--- config.mk ---
export PLATFORM = asap7
export DESIGN_NAME = uart_io_bridge_flat
export DESIGN_NICKNAME = d
export VERILOG_FILES = /design/src/rtl/uart_io_bridge_pkg.sv /design/src/rtl/uart_io_bridge_if.sv /design/src/rtl/uart_io_bridge_rx_fifo.sv /design/src/rtl/uart_io_bridge.sv /design/src/flat_wrapper.sv
export SDC_FILE = /design/constraint.sdc
export NUM_CORES = 1
export LEC_CHECK = 0
export BUFFER_PORTS_ARGS = -buffer_cell BUFx4_ASAP7_75t_R
export CELL_PAD_IN_SITES_DETAIL_PLACEMENT = 1
export CELL_PAD_IN_SITES_GLOBAL_PLACEMENT = 1
export CORE_MARGIN = 1
export CORE_UTILIZATION = 43
export CORNER = TC
export CTS_BUF_LIST = BUFx4_ASAP7_75t_R BUFx8_ASAP7_75t_R
export CTS_CLUSTER_DIAMETER = 25
export DETAILED_ROUTE_END_ITERATION = 10
export PLACE_DENSITY = 0.89
export SYNTH_ARGS = -nofsm -noshare
export SYNTH_HDL_FRONTEND = slang
export SYNTH_SLANG_ARGS = --single-unit
--- constraint.sdc ---
# times in ps, capacitances in fF
create_clock -name clk -period 301 [get_ports clk]
set_clock_uncertainty 20 [all_clocks]
set_input_delay 15.05 -clock clk [delete_from_list [all_inputs] [get_ports clk]]
set_output_delay 15.05 -clock clk [all_outputs]
set_load 2 [all_outputs]
--- src/rtl/uart_io_bridge_pkg.sv ---
// Shared UART state encodings, frame constants and baud-divider helpers
// used by the bridge top and its receive FIFO.
package uart_io_bridge_pkg;

    typedef enum logic [1:0] {
        UART_IDLE  = 2'd0,
        UART_START = 2'd1,
        UART_DATA  = 2'd2,
        UART_STOP  = 2'd3
    } uart_state_e;

    localparam int UART_FRAME_BITS = 8;
    localparam int UART_BIT_W      = $clog2(UART_FRAME_BITS);

    function automatic int uart_div(input int clk_freq, input int baud);
        return clk_freq / baud;
    endfunction

    function automatic int uart_cnt_w(input int div);
        return (div > 1) ? $clog2(div) : 1;
    endfunction

endpackage

--- src/rtl/uart_io_bridge_if.sv ---
// Core-side UART handshake: the core (master) requests sends and pops
// received bytes; the bridge (slave) reports busy/ready and the head byte.
interface uart_io_bridge_if #(
    parameter int WORD = 32
);
    logic            ext_uart_start;
    logic [WORD-1:0] t_data;
    logic            ext_uart_busy;
    logic            ext_uart_ready;
    logic [WORD-1:0] r_data;
    logic            ext_uart_clear;

    modport master (
        output ext_uart_start, t_data, ext_uart_clear,
        input  ext_uart_busy, ext_uart_ready, r_data
    );

    modport slave (
        input  ext_uart_start, t_data, ext_uart_clear,
        output ext_uart_busy, ext_uart_ready, r_data
    );
endinterface

--- src/rtl/uart_io_bridge_rx_fifo.sv ---
// Show-ahead receive FIFO: head entry is visible combinationally, a push
// into a full FIFO without a same-cycle pop is dropped and flagged.
module uart_io_bridge_rx_fifo #(
    parameter int DEPTH = 4,
    parameter int WIDTH = 8
) (
    input  logic             clk,
    input  logic             rst,
    input  logic             push_i,
    input  logic [WIDTH-1:0] data_i,
    input  logic             pop_i,
    output logic [WIDTH-1:0] data_o,
    output logic             empty_o,
    output logic             full_o,
    output logic             overrun_o
);
    localparam int PW = $clog2(DEPTH);
    localparam int CW = $clog2(DEPTH + 1);

    logic [WIDTH-1:0] mem_q [DEPTH];
    logic [PW-1:0]    wr_ptr_q, wr_ptr_d;
    logic [PW-1:0]    rd_ptr_q, rd_ptr_d;
    logic [CW-1:0]    count_q, count_d;
    logic             overrun_q, overrun_d;
    logic             do_push, do_pop;

    assign empty_o = (count_q == '0);
    assign full_o  = (count_q == CW'(DEPTH));
    assign do_pop  = pop_i & ~empty_o;
    assign do_push = push_i & (~full_o | do_pop);

    always_comb begin
        // NOTE: every signal gets a default first so no path leaves it unassigned (no latch).
        wr_ptr_d  = wr_ptr_q;
        rd_ptr_d  = rd_ptr_q;
        count_d   = count_q;
        overrun_d = overrun_q | (push_i & full_o & ~do_pop);
        if (do_push) wr_ptr_d = wr_ptr_q + PW'(1);
        if (do_pop)  rd_ptr_d = rd_ptr_q + PW'(1);
        case ({do_push, do_pop})
            2'b10:   count_d = count_q + CW'(1);
            2'b01:   count_d = count_q - CW'(1);
            default: count_d = count_q;
        endcase
    end

    always_ff @(posedge clk) begin
        // NOTE: sequential state uses non-blocking assignments so every flop samples pre-edge values.
        if (rst) begin
            wr_ptr_q  <= '0;
            rd_ptr_q  <= '0;
            count_q   <= '0;
            overrun_q <= 1'b0;
        end else begin
            wr_ptr_q  <= wr_ptr_d;
            rd_ptr_q  <= rd_ptr_d;
            count_q   <= count_d;
            overrun_q <= overrun_d;
        end
    end

    // NOTE: storage is not reset; the count guards every read, so stale contents are never visible.
    always_ff @(posedge clk) begin
        if (do_push) mem_q[wr_ptr_q] <= data_i;
    end

    assign data_o    = empty_o ? '0 : mem_q[rd_ptr_q];
    assign overrun_o = overrun_q;

endmodule

--- src/rtl/uart_io_bridge.sv ---
// Board-side UART for the CPU core: 8N1 transmitter and mid-bit sampling
// receiver feeding a show-ahead FIFO, both running independently.
module uart_io_bridge
    import uart_io_bridge_pkg::*;
#(
    parameter int CLK_FREQ = 50000000,
    parameter int BAUD     = 9600,
    parameter int RX_DEPTH = 4,
    parameter int WORD     = 32
) (
    input  logic              clk,
    input  logic              rst,
    input  logic              rxd,
    output logic              txd,
    output logic              rx_overrun,
    output logic              rx_frame_err,
    uart_io_bridge_if.slave   bus
);
    localparam int                    DIV      = uart_div(CLK_FREQ, BAUD);
    localparam int                    CW       = uart_cnt_w(DIV);
    localparam logic [CW-1:0]         DIV_LAST = CW'(DIV - 1);
    localparam logic [CW-1:0]         DIV_HALF = CW'(DIV / 2);
    localparam logic [UART_BIT_W-1:0] LAST_BIT = UART_BIT_W'(UART_FRAME_BITS - 1);

    uart_state_e                tx_state_q, tx_state_d;
    logic [CW-1:0]              tx_cnt_q, tx_cnt_d;
    logic [UART_BIT_W-1:0]      tx_bit_q, tx_bit_d;
    logic [UART_FRAME_BITS-1:0] tx_shift_q, tx_shift_d;
    logic                       tx_tick;

    uart_state_e                rx_state_q, rx_state_d;
    logic [CW-1:0]              rx_cnt_q, rx_cnt_d;
    logic [UART_BIT_W-1:0]      rx_bit_q, rx_bit_d;
    logic [UART_FRAME_BITS-1:0] rx_shift_q, rx_shift_d;
    logic                       rx_meta_q, rx_sync_q, rx_prev_q;
    logic                       rx_frame_err_q;
    logic                       rx_sample, rx_fall, rx_push, rx_err_set;

    logic [UART_FRAME_BITS-1:0] rx_head;
    logic                       rx_empty, rx_full;
    logic                       unused_bits;

    always_ff @(posedge clk) begin
        if (rst) begin
            tx_state_q <= UART_IDLE;
            tx_cnt_q   <= '0;
            tx_bit_q   <= '0;
            tx_shift_q <= '0;
        end else begin
            tx_state_q <= tx_state_d;
            tx_cnt_q   <= tx_cnt_d;
            tx_bit_q   <= tx_bit_d;
            tx_shift_q <= tx_shift_d;
        end
    end

    assign tx_tick = (tx_cnt_q == DIV_LAST);

    // Each non-idle state lasts DIV cycles; tx_cnt wraps to zero on tx_tick.
    always_comb begin
        tx_state_d = tx_state_q;
        tx_cnt_d   = tx_tick ? '0 : tx_cnt_q + CW'(1);
        tx_bit_d   = tx_bit_q;
        tx_shift_d = tx_shift_q;
        case (tx_state_q)
            UART_IDLE: begin
                tx_cnt_d = '0;
                if (bus.ext_uart_start) begin
                    tx_state_d = UART_START;
                    tx_shift_d = bus.t_data[UART_FRAME_BITS-1:0];
                end
            end
            UART_START: if (tx_tick) begin
                tx_state_d = UART_DATA;
                tx_bit_d   = '0;
            end
            UART_DATA: if (tx_tick) begin
                tx_shift_d = tx_shift_q >> 1;
                tx_bit_d   = tx_bit_q + UART_BIT_W'(1);
                if (tx_bit_q == LAST_BIT) tx_state_d = UART_STOP;
            end
            UART_STOP: if (tx_tick) tx_state_d = UART_IDLE;
            default: tx_state_d = UART_IDLE;
        endcase
    end

    always_comb begin
        bus.ext_uart_busy = (tx_state_q != UART_IDLE);
        case (tx_state_q)
            UART_START: txd = 1'b0;
            UART_DATA:  txd = tx_shift_q[0];
            default:    txd = 1'b1;
        endcase
    end

    always_ff @(posedge clk) begin
        if (rst) begin
            rx_meta_q      <= 1'b1;
            rx_sync_q      <= 1'b1;
            rx_prev_q      <= 1'b1;
            rx_state_q     <= UART_IDLE;
            rx_cnt_q       <= '0;
            rx_bit_q       <= '0;
            rx_shift_q     <= '0;
            rx_frame_err_q <= 1'b0;
        end else begin
            rx_meta_q      <= rxd;
            rx_sync_q      <= rx_meta_q;
            rx_prev_q      <= rx_sync_q;
            rx_state_q     <= rx_state_d;
            rx_cnt_q       <= rx_cnt_d;
            rx_bit_q       <= rx_bit_d;
            rx_shift_q     <= rx_shift_d;
            rx_frame_err_q <= rx_frame_err_q | rx_err_set;
        end
    end

    assign rx_sample = (rx_cnt_q == '0);
    assign rx_fall   = rx_prev_q & ~rx_sync_q;

    // Half-bit offset on the start edge puts every later sample at mid-bit.
    always_comb begin
        rx_state_d = rx_state_q;
        rx_cnt_d   = rx_sample ? DIV_LAST : rx_cnt_q - CW'(1);
        rx_bit_d   = rx_bit_q;
        rx_shift_d = rx_shift_q;
        case (rx_state_q)
            UART_IDLE: begin
                rx_cnt_d = DIV_HALF;
                if (rx_fall) rx_state_d = UART_START;
            end
            UART_START: if (rx_sample) begin
                rx_state_d = rx_sync_q ? UART_IDLE : UART_DATA;
                rx_bit_d   = '0;
            end
            UART_DATA: if (rx_sample) begin
                rx_shift_d = {rx_sync_q, rx_shift_q[UART_FRAME_BITS-1:1]};
                rx_bit_d   = rx_bit_q + UART_BIT_W'(1);
                if (rx_bit_q == LAST_BIT) rx_state_d = UART_STOP;
            end
            UART_STOP: if (rx_sample) rx_state_d = UART_IDLE;
            default: rx_state_d = UART_IDLE;
        endcase
    end

    always_comb begin
        rx_push    = (rx_state_q == UART_STOP) & rx_sample & rx_sync_q;
        rx_err_set = (rx_state_q == UART_STOP) & rx_sample & ~rx_sync_q;
    end

    uart_io_bridge_rx_fifo #(
        .DEPTH (RX_DEPTH),
        .WIDTH (UART_FRAME_BITS)
    ) u_rx_fifo (
        .clk       (clk),
        .rst       (rst),
        .push_i    (rx_push),
        .data_i    (rx_shift_q),
        .pop_i     (bus.ext_uart_clear),
        .data_o    (rx_head),
        .empty_o   (rx_empty),
        .full_o    (rx_full),
        .overrun_o (rx_overrun)
    );

    assign bus.ext_uart_ready = ~rx_empty;
    assign bus.r_data         = {{(WORD-UART_FRAME_BITS){1'b0}}, rx_head};
    assign rx_frame_err       = rx_frame_err_q;
    assign unused_bits        = ^{bus.t_data[WORD-1:UART_FRAME_BITS], rx_full};

endmodule

--- src/flat_wrapper.sv ---
// flat-port wrapper written by rule: the top's interface ports become plain ports
module uart_io_bridge_flat import uart_io_bridge_pkg::*;
#(
    parameter int CLK_FREQ = 50000000,
    parameter int BAUD     = 9600,
    parameter int RX_DEPTH = 4,
    parameter int WORD     = 32
)
  (clk, rst, rxd, txd, rx_overrun, rx_frame_err, bus_ext_uart_start, bus_t_data, bus_ext_uart_clear, bus_ext_uart_busy, bus_ext_uart_ready, bus_r_data);
  uart_io_bridge_if #(.WORD(WORD)) bus_i ();
  input  logic clk;
  input  logic rst;
  input  logic rxd;
  output logic txd;
  output logic rx_overrun;
  output logic rx_frame_err;
  input wire logic [$bits(bus_i.ext_uart_start)-1:0] bus_ext_uart_start;
  input wire logic [$bits(bus_i.t_data)-1:0] bus_t_data;
  input wire logic [$bits(bus_i.ext_uart_clear)-1:0] bus_ext_uart_clear;
  output wire logic [$bits(bus_i.ext_uart_busy)-1:0] bus_ext_uart_busy;
  output wire logic [$bits(bus_i.ext_uart_ready)-1:0] bus_ext_uart_ready;
  output wire logic [$bits(bus_i.r_data)-1:0] bus_r_data;
  assign bus_i.ext_uart_start = bus_ext_uart_start;
  assign bus_i.t_data = bus_t_data;
  assign bus_i.ext_uart_clear = bus_ext_uart_clear;
  assign bus_ext_uart_busy = bus_i.ext_uart_busy;
  assign bus_ext_uart_ready = bus_i.ext_uart_ready;
  assign bus_r_data = bus_i.r_data;
  uart_io_bridge #(.CLK_FREQ(CLK_FREQ), .BAUD(BAUD), .RX_DEPTH(RX_DEPTH), .WORD(WORD)) u_core (.clk(clk), .rst(rst), .rxd(rxd), .txd(txd), .rx_overrun(rx_overrun), .rx_frame_err(rx_frame_err), .bus(bus_i));
endmodule
* Yosys cells after proc, flatten, opt, wreduce, memory -nomap -nowiden
Memories as Yosys holds them, arrays and structs flattened. A register that Yosys moved wholly into a read port is not among the register bits.
Index checks and enable logic that the tools add are counted.
** Operators by class
- $add $sub $neg :: 8
- Multiply operators :: 0
- Divide/modulo/power cells :: 0
- Order comparisons :: 0
- Equal/unequal tests :: 22
- Shift operators :: 0
- Mux-type cells :: 31
- Bitwise logic cells :: 15
- Reductions and logical operators :: 18
** Operators by type and width (count)
- 2-to-1 mux 2 bit :: 13
- 2-to-1 mux 8 bit :: 3
- inequality test 2 x 1 -> 1 bit, second input constant :: 9
- one-hot mux 3 bit (2 select lines) :: 3
- one-hot mux 2 bit (4 select lines) :: 2
- one-hot mux 8 bit (2 select lines) :: 1
- adder 13 x 1 -> 13 bit, second input constant :: 1
- == test 13 bit, second input constant :: 1
- logical NOT 13 bit :: 1
- 2-to-1 mux 13 bit :: 1
- subtractor 13 x 1 -> 13 bit, second input constant :: 1
- 2-to-1 mux 12 bit :: 1
- 2-to-1 mux 3 bit :: 4
- == test 2 bit, second input constant :: 5
- AND reduction 5 bit :: 2
- nonzero test 2 bit :: 5
- adder 3 x 1 -> 3 bit, second input constant :: 3
- == test 3 bit, second input constant :: 3
- AND reduction 3 bit :: 3
- bitwise AND 1 bit :: 8
- == test 2 x 1 -> 1 bit, second input constant :: 3
- OR reduction 3 bit :: 2
- adder 2 x 1 -> 2 bit, second input constant :: 2
- logical NOT 2 bit :: 2
- 9 further kinds :: 15
** Storage, ports and cells
- Register bits :: 64
- Latch bits :: 0
- Memory bits (writable) :: 32
- Memory bits (read-only) :: 0
- Input bits :: 37
- Word-level logic and storage cells :: 113
- Memories kept :: 1
** Memories
- u_core.u_rx_fifo.mem_q :: words 4, bits a word 8, rd ports 1, clocked after Yosys merged registers in 1, wr ports 1, line uart_io_bridge_rx_fifo.sv:20 : logic [WIDTH-1:0] mem_q [DEPTH];

* Depth between registers and ports, before layout
Gate-level depths: netlist of the first run.
- Depth in word-level cells :: 7
- Depth in mapped cells :: 7
- Gate-level depth less buffers :: 5

* Modules after synthesis
From an unflattened synthesis of the first run, not the netlist that was laid out.
** Second synthesis, totals
- Cell total of the unflattened synthesis :: 562
- Area total of the unflattened synthesis :: 73.542 um^2
** By module, submodules not included
- uart_io_bridge :: instances 1, cells each 337, area each 43.930 um^2
- uart_io_bridge_rx_fifo :: instances 1, cells each 225, area each 29.612 um^2

* Worst setup path after synthesis of the first run
OpenSTA, ideal clock, no wires.
- Path kind :: reg-to-reg
- Start :: reg u_core.tx_cnt_q[1]
- End :: reg u_core.tx_cnt_q[11]
- Library setup time :: 17.3 ps
- Arrival time :: 289.5 ps
- Data required time :: 263.7 ps
- Setup slack :: -25.8 ps
- Stages on the path, launching flop included :: 6
- Period minus slack after synthesis :: 326.8 ps
- Cells stage by stage :: DFFHQNx1 -> OR5x1 -> OR4x1 -> OR4x1 -> XOR2x2 -> AND2x2
** Between the ends
- Longest elaborated chain between the ends :: 2
- Elaborated cells between the ends (all ways) :: 3
- Classes of those cells :: 1 x add/sub; 1 x eq/ne; 1 x reduce/logical
** Ends and longest elaborated chain
- start: declaration :: line uart_io_bridge.sv:26 : logic [CW-1:0] tx_cnt_q, tx_cnt_d;
- start signal: assignment :: line uart_io_bridge.sv:51 : tx_cnt_q <= tx_cnt_d;
- branches (longest 2 deep; another with adder 13 x 1 -> 13 bit)
Several ways; the timed one is not identified.
A chain may end at the register's enable or synchronous reset.

==> metrics.log, run 1 <==
[metrics] worst min path class: in -> reg
[metrics] routed wire length: 1.33 mm
[metrics] Final Hold Violating Endpoints: 0
[metrics] Clock Sinks: 98
[metrics] unrepaired setup endpoints after global routing: yes
[metrics] Mapped Area: between 70 and 80 µm²
[metrics] synthesized area per cell: 0.129 µm²
[metrics] deepest level of the CTS H-tree: 3
[metrics] proportion of synthesized flip-flops having asynchronous set or reset: 0%
[metrics] standard cell with the maximum stage delay on the critical path: DFFHQNx1
[metrics] share of the synthesized area in compound gates (AO/OA/AOI/OAI): 19.4%
[metrics] via count of the routed design: approximately 4800
[metrics] Post-Place Cell Area: 76.4 µm²
[metrics] fraction of layout cells with a size suffix above 1: 38.9%
[metrics] area of all placed cells without fillers: 80.2 µm²
[metrics] Top FF cell, synth: DFFHQNx1
[metrics] element type at the critical path start: flip-flop
[metrics] Post-layout nets: 646
[metrics] number of antenna-violating nets in the routed design: 0
[metrics] number of input and output port buffers inserted: 25
[metrics] Unique masters post-synth: 32
[metrics] M3 Routed Length: 724 µm
[metrics] global-route wire length before repair: 2.18 mm
[metrics] relative slew slack: between 70% and 80%
[metrics] Seq/Total Area, Yosys: around 40%
[metrics] clock tree from TritonCTS: done
[metrics] achievable clock frequency: 3320 MHz
[metrics] Global Route Usage Sum: 7.45%
[metrics] Critical path buffers and inverters: 2
[metrics] final antenna diode count: 0
[metrics] Crit path arrival time: 266 ps
[metrics] drt drc: 0
[metrics] Iteration-0 DRC Markers: about 120
[metrics] result of the run: finished, final reports clean
[metrics] total core area: 162 µm²
[metrics] post-synthesis share of cell area spent on full adders, half adders and majority gates: 0%
[metrics] number of setup violations in the final report: 0
[metrics] Leak: 78.5 nW
[metrics] transition time of the tightest slew-check pin: 92.0 ps
[metrics] worst path cell trace: BUFx10, NAND2x1, OA211x2, OA21x2, BUFx4
[metrics] WL/cell: 1.88 µm
[metrics] share of the cycle needed by the critical path after routing: 100%
[metrics] die height: 14.8 µm
[metrics] cell at the root of the clock tree: BUFx4
[metrics] width of the chip: 14.8 µm
[metrics] Critical Path End Type: primary output
[metrics] worst endpoint required time: 266 ps
[metrics] total power divided by cell area: between 8000 and 9000 nW/µm²
[metrics] final critical-path setup slack: 0.0462 ps
[metrics] post-synthesis share of cell area spent on xor and xnor gates: 3.17%
[metrics] post-synthesis sequential element count: slightly below 100
[metrics] Layout fillers: 1082
[metrics] peak fanout along the critical path: 32
[metrics] non-filler instance count after layout: about 710
[metrics] count of standard-cell rows: 47
[metrics] shortest period the worst path allows: 301 ps
[metrics] number of instances in the synthesized netlist: 548
[metrics] Max-cap violations: 0
[metrics] die outline area: 220 µm²
[metrics] gate family responsible for the most delay along the worst path: compound AO/OA/AOI/OAI gates
[metrics] clock transition at the register clock pins on the worst setup and hold paths after CTS: 28 ps
[metrics] synth warn: 1
[metrics] Top Ports: between 70 and 80
[metrics] CTS Buffer Depth: 2
[metrics] peak ir drop on the vdd network: 2.98 mV
[metrics] layout-stage area growth over the synthesis result: 13.1%
[metrics] post-detailed-placement half-perimeter wirelength: 936 µm
[metrics] source-to-sink clock delay at the later pin of the worst-skew pair: 67 ps
[metrics] number of global-route vias before repair: 4767
[metrics] pre-CTS setup slack: -5.55 ps
[metrics] max incr delay on CP: 58 ps
[metrics] largest net degree at the start of global routing: 33
[metrics] Inserted Clock Buffers: 9
[metrics] DRT M2 WL: 505 µm
[metrics] final weighted congestion in routability-driven placement: about 0.53
[metrics] initial core utilization: 43.7%
[metrics] share of synthesized cell area in and, or, nand and nor gates: ~28%
[metrics] Routed M4 length: approximately 64 µm
[metrics] drt pass-1 iters: 3
[metrics] cell count after placement: 668
[metrics] via/cell ratio: 6.83
[metrics] total count of max-transition violations in the final report: 0
[metrics] combinational family with the most area after synthesis: simple AND/OR/NAND/NOR gates
[metrics] critical path class: reg -> out
[metrics] overflow left after global routing: 0
-- layout make-up --
class                      instances  area [µm²]  share of cell area (%)
clock buffer                      10        1.09                    1.36
tap                               94        2.74                    3.42
timing repair buffer              85        7.79                    9.71
multi-input combinational        346        36.4                    45.4
inverter                          45        2.00                    2.49
clock inverter                     6       0.496                   0.618
sequential                        98        28.6                    35.7
tie                               24        1.05                    1.31
-- cell usage after synthesis, drive strengths merged (9+ instances only) --
| master | instances | area [µm²] |
|---|---|---|
| NOR2 | 10 | 0.875 |
| AOI21 | 38 | 4.43 |
| BUF | 58 | 4.32 |
| NAND2 | 58 | 5.07 |
| AND2 | 50 | 4.37 |
| OA211 | 26 | 3.03 |
| OA21 | 24 | 2.45 |
| OAI21 | 9 | 1.05 |
| AND4 | 17 | 1.74 |
| DFFHQN | 98 | 28.6 |
| INV | 45 | 1.97 |
| OR3 | 20 | 1.75 |
| AND3 | 31 | 2.73 |
-- flip-flops by register name, indices dropped and copies added (netlist names), named ones only --
name,count
u_core.u_rx_fifo.mem_q,32
u_core.rx_cnt_q,13
u_core.tx_cnt_q,13
u_core.rx_shift_q,8
u_core.tx_shift_q,8
u_core.rx_bit_q,3
u_core.tx_bit_q,3
u_core.u_rx_fifo.count_q,3
u_core.rx_state_q,2
u_core.tx_state_q,2
u_core.u_rx_fifo.rd_ptr_q,2
u_core.u_rx_fifo.wr_ptr_q,2
u_core.rx_frame_err,1
u_core.rx_meta_q,1
u_core.rx_prev_q,1
u_core.rx_sync_q,1
u_core.u_rx_fifo.overrun_o,1
-- stage by stage --
step,TNS [ps],hold WS (ps),util [%],power (mW)
finish,0,3.19,49.4,0.704
global route,-49.5,0.498,49.4,0.723
CTS,0,0.133,49.2,0.706
detailed placement,-8.27,27.0,47.1,0.506
global placement,-3.53,26.7,47.1,0.504
floorplan,-44.9,2.00,-,0.483
-- kinds of logic after synthesis --
logic type,after synthesis
AO/OA/AOI/OAI,116
XOR/XNOR,14
buffers and inverters,103
flip-flops,98
other,1
AND/OR/NAND/NOR,216
-- final timing paths --
path / cells after the start / to / from / slack [ps]
worst max-delay path: 5 / bus_r_data[2] / flip-flop / 0.05
worst min-delay path: 5 / u_core.tx_shift_q[0]$_SDFFE_PP0P_ / bus_t_data[0] / 3
worst max register to register: 6 / u_core.tx_shift_q[7]$_SDFFE_PP0P_ / u_core.tx_cnt_q[2]$_SDFF_PP0_ / 7
worst min register to register: 1 / u_core.rx_sync_q$_SDFF_PP1_ / u_core.rx_meta_q$_SDFF_PP1_ / 27
-- per-layer routing --
layer / up-vias / GRT usage [%] / part of all wire (%)
M7: - / 0 / 0
M6: 0 / 0 / 0
M5: 0 / 2.46 / 2.8
M4: 40 / 1.94 / 4.8
M3: 162 / 16.5 / 54
M2: 2695 / 15.1 / 38
M1: 1941 / - / -
-- layout by cell type, fill, tap and decap left out, types with 2 or more instances in the layout --
cell	Yosys	layout
NOR2x1	10	10
OR5x2	0	4
INVx2	0	3
AND2x2	50	49
INVx4	0	3
OA211x2	26	26
NOR3x1	2	2
TIELOx1	1	24
INVx1	45	43
BUFx3	1	35
AND3x1	30	28
OR5x1	6	2
BUFx2	56	21
OR3x1	20	20
AOI21x1	38	38
XOR2x2	8	8
OAI21x1	9	9
NAND2x1	58	57
AOI211x1	8	8
BUFx6f	1	3
OR2x2	8	8
DFFHQNx2	0	3
AO32x1	5	5
OR4x1	7	7
BUFx4	0	34
XNOR2x2	6	6
NAND3x1	2	2
AO21x1	3	3
AND5x2	1	2
AND4x1	17	17
OA21x2	24	24
AND5x1	4	3
AND3x2	1	3
DFFHQNx1	98	95
-- report_power, final --
group	total (mW)	leakage, nW	switching [mW]	internal, mW
logic	0.0995	55.1	0.0478	0.0517
clock network	0.208	1.88	0.133	0.0744
registers	0.397	21.5	0.00612	0.391
total	0.704	78.5	0.187	0.517
-- worst min-delay path: cells and delay by family --
family                 cells  cell delay (ps)
AND/OR/NAND/NOR            2               26
buffers and inverters      2               35
AO/OA/AOI/OAI              1               11
-- repair_timing --
| action | CTS | global route |
|---|---|---|
| gates cloned | 0 | 0 |
| hold buffers | 20 | 1 |
| endpoints found under the setup margin | 19 | 42 |
| setup buffers | 3 | 0 |
| endpoints found under the hold margin | 24 | 1 |
| resized for setup | 11 | 7 |
| pin swaps | 2 | 1 |
Note: power is estimated with default switching activity, not from simulation.
==> run 2: changes to the inputs <==
--- a/config.mk
+++ b/config.mk
@@ -5,16 +5,17 @@
 export SDC_FILE = /design/constraint.sdc
 export NUM_CORES = 1
 export LEC_CHECK = 0
+export ABC_AREA = 1
 export BUFFER_PORTS_ARGS = -buffer_cell BUFx4_ASAP7_75t_R
 export CELL_PAD_IN_SITES_DETAIL_PLACEMENT = 1
 export CELL_PAD_IN_SITES_GLOBAL_PLACEMENT = 1
 export CORE_MARGIN = 1
-export CORE_UTILIZATION = 43
+export CORE_UTILIZATION = 42
 export CORNER = TC
 export CTS_BUF_LIST = BUFx4_ASAP7_75t_R BUFx8_ASAP7_75t_R
 export CTS_CLUSTER_DIAMETER = 25
 export DETAILED_ROUTE_END_ITERATION = 10
-export PLACE_DENSITY = 0.89
+export PLACE_DENSITY = 0.88
 export SYNTH_ARGS = -nofsm -noshare
 export SYNTH_HDL_FRONTEND = slang
 export SYNTH_SLANG_ARGS = --single-unit
==> run 2 against run 1 <==
  * The flow now finishes with violations (negative setup slack)
  * Flip-flop and latch count stayed put
  * Combinational power is 130% higher
  * Clock power is 4% lower
  * Utilization is 0.42 points higher
  * Worst hold slack better by 3.1 ps
  * Sequential power is 5.8% higher
  * Setup slack worse by 6.5 ps
  * Synthesized cell count is 2.7% higher
  * Register-to-register slack worse by 13 ps
  * Critical endpoint is now u_core.u_rx_fifo.mem_q[2][4]$_DFFE_PP_
  * Largest cell class unchanged
  * Highest routed layer unchanged
==> metrics.log, run 2 <==
[metrics] result of the run: complete, but fails checks
[metrics] violated checks: negative setup slack
[metrics] most frequent cell after synthesis: DFFHQNx1
[metrics] Combinational Power Share: about 27%
[metrics] proportion of synthesized flip-flops having asynchronous set or reset: 0%
[metrics] element type at the critical path start: flip-flop
[metrics] sequential fraction of design power: about half
[metrics] number of instances in the synthesized netlist: 563
[metrics] peak ir drop on the vdd network: 2.65 mV
[metrics] number of global-route vias before repair: 4886
[metrics] beginning of the worst register-to-register path: u_core.rx_cnt_q[4]$_SDFF_PP0_
[metrics] Top Ports: 74
[metrics] Max-cap violations: 0
[metrics] cell at the root of the clock tree: BUFx4
[metrics] worst-case register-to-register setup slack: -6 ps
[metrics] CTS Buffer Depth: 2
[metrics] cell count after placement: 687
[metrics] Iteration-0 DRC Markers: 100
[metrics] overflow left after global routing: 0
[metrics] largest net degree at the start of global routing: 20
[metrics] largest registers ranked by flip-flop count: u_core.u_rx_fifo.mem_q (32), u_core.rx_cnt_q (13), u_core.tx_cnt_q (13)
[metrics] most instantiated cells after synthesis: DFFHQNx1, AO21x1, INVx1
[metrics] multi-input logic area: between 30 and 40 µm²
[metrics] number of input and output port buffers inserted: 25
[metrics] shortest period the worst path allows: around 310 ps
[metrics] deepest level of the CTS H-tree: 3
[metrics] design internal power: 0.582 mW
[metrics] post-synthesis sequential element count: 98
[metrics] Inserted Clock Buffers: 9
[metrics] total power divided by cell area: 10500 nW/µm²
[metrics] Layout fillers: around 1100
[metrics] Final Hold Violating Endpoints: 0
[metrics] final weighted congestion in routability-driven placement: 0.525
[metrics] worst min path class: in -> reg
[metrics] Mapped Area: 70.3 µm²
[metrics] die height: 14.9 µm
[metrics] clock tree from TritonCTS: done
[metrics] total count of max-transition violations in the final report: 0
[metrics] non-filler instance count after layout: 748
[metrics] number of antenna-violating nets in the routed design: 0
[metrics] layout-stage area growth over the synthesis result: 16.1%
[metrics] global-route wire length before repair: 2.25 mm
[metrics] area of all placed cells without fillers: 81.6 µm²
[metrics] library cell occupying the most area in the post-synthesis netlist: DFFHQNx1
[metrics] via count of the routed design: 4911
[metrics] depth of the worst register-to-register path: 9
[metrics] switching power total: approximately 0.27 mW
[metrics] routed wire length: 1.44 mm
[metrics] drt drc: 0
[metrics] Post-layout nets: 687
[metrics] unrepaired setup endpoints after global routing: yes
[metrics] Critical Path End Type: flip-flop
[metrics] total core area: around 160 µm²
[metrics] WHS Endpoint: u_core.rx_meta_q$_SDFF_PP1_
[metrics] Switching Fraction: 31.8%
[metrics] commonest cells after routing, fill and taps aside: DFFHQNx1, AO21x1, INVx1
[metrics] worst hold path depth: 5
[metrics] Crit path arrival time: 351 ps
[metrics] transition time of the tightest slew-check pin: 77.2 ps
[metrics] width of the chip: 14.9 µm
[metrics] peak fanout along the critical path: 18
[metrics] final antenna diode count: 0
[metrics] share of the cycle needed by the critical path after routing: 102%
[metrics] initial core utilization: 42.9%
[metrics] Worst Hold Margin: between 6 and 7 ps
[metrics] Top FF cell, synth: DFFHQNx1
[metrics] source-to-sink clock delay at the later pin of the worst-skew pair: 68 ps
[metrics] via/cell ratio: between 6 and 7
[metrics] Clock Sinks: 98
[metrics] total power: roughly 0.85 mW
[metrics] leading cell types by total area after synthesis: DFFHQNx1, AO21x1, OAI21x1, NAND2x1, BUFx2
[metrics] synthesized area per cell: 0.125 µm²
[metrics] clock transition at the register clock pins on the worst setup and hold paths after CTS: 28 ps
[metrics] critical path class: reg -> reg
[metrics] relative slew slack: 75.9%
[metrics] count of standard-cell rows: 47
[metrics] worst flop-to-flop path endpoint: u_core.u_rx_fifo.mem_q[2][4]$_DFFE_PP_
[metrics] area share of the largest cell type after synthesis: between 40 and 50%
[metrics] fraction of power consumed by the clock network: 23.5%
[metrics] Largest register FFs: 32
[metrics] Largest Register: u_core.u_rx_fifo.mem_q
[metrics] Leak: 79.3 nW
[metrics] most common cell after layout, fill and taps aside: DFFHQNx1
[metrics] Post-Place Cell Area: ~76 µm²
[metrics] number of setup violations in the final report: 25
[metrics] WL/cell: about 1.9 µm
[metrics] die outline area: 223 µm²
[metrics] launch instance of the worst min-delay path: rxd
[metrics] Unique masters post-synth: 27
[metrics] Global Route Usage Sum: around 7.7%
[metrics] achievable clock frequency: approximately 3300 MHz
[metrics] worst endpoint required time: 345 ps
[metrics] fraction of layout cells with a size suffix above 1: 29.7%
[metrics] final critical-path setup slack: -6.46 ps
[metrics] synth warn: 1
[metrics] Seq/Total Area, Yosys: 40.7%
[metrics] storage element area: between 20 and 30 µm²
[metrics] post-detailed-placement half-perimeter wirelength: 945 µm
[metrics] drt pass-1 iters: 4
## run 2: cell types whose count changed in the layout (fill, tap and decap cells not counted), moves of 13 or more
cell,change
AND2x2,-31
AND4x1,-16
INVx1,+17
OA211x2,-16
NAND2x1,-14
AO21x1,+86
OAI21x1,+41
OR3x1,-14
AOI21x1,-13
NOR2x1,+24
## run 2: cell families (layout without fill, tap and decap cells)
logic type	Yosys count	count (layout)	share of synthesized area [%]
xor gates and xnor gates	6	6	1.37
AOI/OAI and AO/OA	190	190	27.7
buffers and inverters	119	182	10.0
and+or+nand+nor	149	154	20.2
other	1	24	0.0622
DFF	98	98	40.7
## run 2: final cells by class
cell class                 count  share of cell area, %
inverter                      66                   3.74
tap                           94                   3.36
tie                           24                   1.29
multi-input combinational    350                   43.4
timing repair buffer         101                   11.4
clock inverter                 6                  0.644
sequential                    98                   35.1
clock buffer                   9                   1.13
## run 2: worst max path at each step
stage                                             start                                        end  slack [ps]  depth (start not counted)
final                     u_core.rx_cnt_q[4]$_SDFF_PP0_     u_core.u_rx_fifo.mem_q[2][4]$_DFFE_PP_          -6                          9
after global routing      u_core.rx_cnt_q[0]$_SDFF_PP0_     u_core.u_rx_fifo.mem_q[2][2]$_DFFE_PP_         -16                          9
after floorplan           u_core.rx_cnt_q[0]$_SDFF_PP0_  u_core.u_rx_fifo.wr_ptr_q[1]$_SDFFE_PP0P_         -24                          9
after CTS                 u_core.rx_cnt_q[4]$_SDFF_PP0_   u_core.u_rx_fifo.count_q[2]$_SDFFE_PP0P_          -4                         11
after global placement    u_core.rx_cnt_q[1]$_SDFF_PP0_  u_core.u_rx_fifo.wr_ptr_q[1]$_SDFFE_PP0P_          -3                          9
after detailed placement  u_core.rx_cnt_q[5]$_SDFF_PP0_  u_core.u_rx_fifo.wr_ptr_q[1]$_SDFFE_PP0P_          -7                          9
## run 2: stage by stage
stage          setup TNS [ps]  setup slack, ps  utilization, %
3_5_place_dp            -96.9            -6.59            46.2
3_3_place_gp            -5.79            -2.62            46.2
6_report                -98.5            -6.46            49.8
4_1_cts                 -55.9            -4.24            48.9
5_1_grt                  -449            -16.2            49.8
2_1_floorplan            -389            -24.1               -
## run 2: repair_timing
action | in CTS | in global routing
setup buffers | 7 | 8
endpoints found under the setup margin | 42 | 57
cloned | 3 | 2
resized for setup | 4 | 26
pin swaps | 8 | 13
hold buffers | 26 | 0
endpoints found under the hold margin | 24 | 0
## run 2: critical path: stages (launching register included)
cell	delay [ps]
DFFHQNx1	61
NAND2x1	23
NOR2x1	19
NAND2x2	20
NOR2x2	18
NAND3x2	23
NOR2x2	24
AND2x6	37
NAND2x2	35
OAI21x1	17
## run 2: power groups by stage
| stage | combinational (mW) | sequential, mW | clock [mW] |
|---|---|---|---|
| finish | 0.233 | 0.420 | 0.200 |
| global route | 0.245 | 0.421 | 0.215 |
| CTS | 0.224 | 0.420 | 0.202 |
| detailed placement | 0.213 | 0.437 | 0 |
| global placement | 0.209 | 0.436 | 0 |
| floorplan | 0.152 | 0.438 | 0 |
## run 2: layer usage
layer,global-route usage (%),wire length (µm)
M6,0,0
M5,2.47,34
M4,1.83,88
M2,15.6,529
M3,17.1,783
M7,0,0
==> run 3: changes to the inputs <==
--- a/config.mk
+++ b/config.mk
@@ -10,12 +10,12 @@
 export CELL_PAD_IN_SITES_DETAIL_PLACEMENT = 1
 export CELL_PAD_IN_SITES_GLOBAL_PLACEMENT = 1
 export CORE_MARGIN = 1
-export CORE_UTILIZATION = 42
+export CORE_UTILIZATION = 40
 export CORNER = TC
 export CTS_BUF_LIST = BUFx4_ASAP7_75t_R BUFx8_ASAP7_75t_R
 export CTS_CLUSTER_DIAMETER = 25
 export DETAILED_ROUTE_END_ITERATION = 10
-export PLACE_DENSITY = 0.88
+export PLACE_DENSITY = 0.85
 export SYNTH_ARGS = -nofsm -noshare
 export SYNTH_HDL_FRONTEND = slang
 export SYNTH_SLANG_ARGS = --single-unit
==> run 3 against run 2 <==
  * The flow still finishes with violations (negative setup slack)
  * First-iteration DRC count rose by 8.0%
  * Critical endpoint is now u_core.u_rx_fifo.mem_q[3][6]$_DFFE_PP_
  * Non-clock buffer count rose by 1
  * Utilization fell by 1.8 points
  * Design area rose by 0.55%
  * Via count fell by 0.67%
  * Sequential share of layout area fell by 0.19 points
==> metrics.log, run 3 (synthesis results as in run 2) <==
[metrics] result of the run: complete, but fails checks
[metrics] violated checks: negative setup slack
[metrics] commonest cells after routing, fill and taps aside: DFFHQNx1, AO21x1, INVx1
[metrics] initial core utilization: 41.2%
[metrics] routed wire length: 1.47 mm
[metrics] die height: approximately 15 µm
[metrics] deepest level of the CTS H-tree: 3
[metrics] Critical Path End Type: flip-flop
[metrics] achievable clock frequency: 3300 MHz
[metrics] source-to-sink clock delay at the later pin of the worst-skew pair: roughly 67 ps
[metrics] WL/cell: roughly 1.9 µm
[metrics] total power divided by cell area: around 11000 nW/µm²
[metrics] post-detailed-placement half-perimeter wirelength: 945 µm
[metrics] number of input and output port buffers inserted: 25
[metrics] depth of the worst register-to-register path: 10
[metrics] final core utilization: just under 50%
[metrics] Largest Register: u_core.u_rx_fifo.mem_q
[metrics] layout-stage area growth over the synthesis result: 16.7%
[metrics] total core area: 171 µm²
[metrics] final antenna diode count: 0
[metrics] Iteration-0 DRC Markers: 108
[metrics] number of setup violations in the final report: 9
[metrics] relative slew slack: 75.0%
[metrics] most common cell after layout, fill and taps aside: DFFHQNx1
[metrics] launch instance of the worst min-delay path: rst
[metrics] total count of max-transition violations in the final report: 0
[metrics] drt pass-1 iters: 4
[metrics] beginning of the worst register-to-register path: u_core.rx_cnt_q[0]$_SDFF_PP0_
[metrics] critical path class: reg -> reg
[metrics] Top Ports: 74
[metrics] transition time of the tightest slew-check pin: about 80 ps
[metrics] Largest register FFs: 32
[metrics] global-route wire length before repair: between 2 and 2.5 mm
[metrics] via/cell ratio: roughly 6.5
[metrics] worst endpoint required time: 344 ps
[metrics] number of global-route vias before repair: 4903
[metrics] Global Route Usage Sum: 7.62%
[metrics] Crit path arrival time: 346 ps
[metrics] die outline area: 233 µm²
[metrics] WHS Endpoint: u_core.tx_shift_q[7]$_SDFFE_PP0P_
[metrics] Worst Hold Margin: 7.26 ps
[metrics] largest net degree at the start of global routing: 20
[metrics] count of standard-cell rows: 48
[metrics] via count of the routed design: 4878
[metrics] Max-cap violations: 0
[metrics] clock tree from TritonCTS: done
[metrics] unrepaired setup endpoints after global routing: yes
[metrics] drt drc: 0
[metrics] peak ir drop on the vdd network: 2.48 mV
[metrics] pre-CTS setup slack: -5.38 ps
[metrics] number of antenna-violating nets in the routed design: 0
[metrics] worst hold path depth: 5
[metrics] CTS Buffer Depth: 2
[metrics] overflow left after global routing: 0
[metrics] worst flop-to-flop path endpoint: u_core.u_rx_fifo.mem_q[3][6]$_DFFE_PP_
[metrics] element type at the critical path start: flip-flop
[metrics] shortest period the worst path allows: between 300 and 400 ps
[metrics] Post-layout nets: 689
[metrics] worst min path class: in -> reg
[metrics] Inserted Clock Buffers: 9
[metrics] largest registers ranked by flip-flop count: u_core.u_rx_fifo.mem_q (32), u_core.rx_cnt_q (13), u_core.tx_cnt_q (13)
[metrics] peak fanout along the critical path: 8
[metrics] Leak: 80.2 nW
[metrics] Final Hold Violating Endpoints: 0
[metrics] total power: 0.865 mW
[metrics] width of the chip: 15.3 µm
[metrics] cell at the root of the clock tree: BUFx4
[metrics] share of the cycle needed by the critical path after routing: 101%
[metrics] fraction of layout cells with a size suffix above 1: between 20 and 30%
[metrics] Clock Sinks: 98
[metrics] final weighted congestion in routability-driven placement: 0.536
[metrics] clock transition at the register clock pins on the worst setup and hold paths after CTS: 30 ps
[metrics] worst-case register-to-register setup slack: -2 ps
[metrics] final critical-path setup slack: -2.05 ps
[run 3: changes by cell type in the layout (fill, tap and decap cells not counted), moves of 2 or more]
cell / delta
AND2x4: +2
BUFx3: -2
BUFx4: +8
BUFx4f: -7
BUFx6f: +3
INVx5: -2
[run 3: critical path, cell delays in order, from the launching register on]
cell	delay, ps
DFFHQNx1	67
NAND2x2	21
NOR2x2	17
NAND2x2	16
NOR2x2	20
NAND3x2	22
NOR2x2	26
AND2x6	35
NAND2x2	16
BUFx6f	26
OAI21x1	11
[run 3: repair_timing]
action / in CTS / in global routing
cloned: 3 / 3
resized for setup: 6 / 14
setup endpoints to repair: 38 / 56
setup buffers: 2 / 11
pin swaps: 1 / 2
hold endpoints to repair: 24 / 0
hold buffers: 26 / 0
[run 3: how the worst max path moves through the flow]
stage	startpoint	end	slack, ps	cells past startpoint
final	u_core.rx_cnt_q[0]$_SDFF_PP0_	u_core.u_rx_fifo.mem_q[3][6]$_DFFE_PP_	-2	10
after global routing	u_core.rx_cnt_q[0]$_SDFF_PP0_	u_core.u_rx_fifo.count_q[2]$_SDFFE_PP0P_	-13	11
after CTS	u_core.rx_cnt_q[1]$_SDFF_PP0_	u_core.u_rx_fifo.mem_q[2][1]$_DFFE_PP_	-3	9
after detailed placement	u_core.rx_cnt_q[1]$_SDFF_PP0_	u_core.u_rx_fifo.wr_ptr_q[1]$_SDFFE_PP0P_	-5	9
after global placement	u_core.rx_cnt_q[1]$_SDFF_PP0_	u_core.u_rx_fifo.wr_ptr_q[1]$_SDFFE_PP0P_	-2	9
after floorplan	u_core.rx_cnt_q[0]$_SDFF_PP0_	u_core.u_rx_fifo.wr_ptr_q[1]$_SDFFE_PP0P_	-24	9
[run 3: stage by stage]
stage | cell area, µm² | std cells | TNS [ps]
floorplan | 71.3 | 586 | -389
global placement | 76.0 | 692 | -2.07
detailed placement | 76.0 | 692 | -28.7
CTS | 80.2 | 738 | -28.9
global route | 82.0 | 752 | -387
finish | 82.0 | 752 | -9.48
[run 3: routing by layer]
| metal | track usage [%] | up-vias | wire length [µm] |
|---|---|---|---|
| M6 | 0 | 0 | 0 |
| M4 | 2.10 | 45 | 100 |
| M2 | 15.7 | 2669 | 528 |
| M7 | 0 | - | 0 |
| M1 | - | 1975 | - |
| M5 | 2.00 | 0 | 40 |
| M3 | 16.9 | 189 | 796 |
[run 3: layout make-up]
class                      count  area [µm²]
clock inverter                 5       0.481
timing repair buffer         102        9.40
tap                           96        2.80
tie                           24        1.05
sequential                    98        28.6
multi-input combinational    351        35.6
clock buffer                  10        1.09
inverter                      66        2.99
fill                        1141        88.7
[run 3: report_power, final]
group | leakage (nW) | switching, mW | internal [mW]
logic | 56.9 | 0.122 | 0.112
registers | 21.4 | 0.0125 | 0.407
clock network | 1.90 | 0.138 | 0.0748
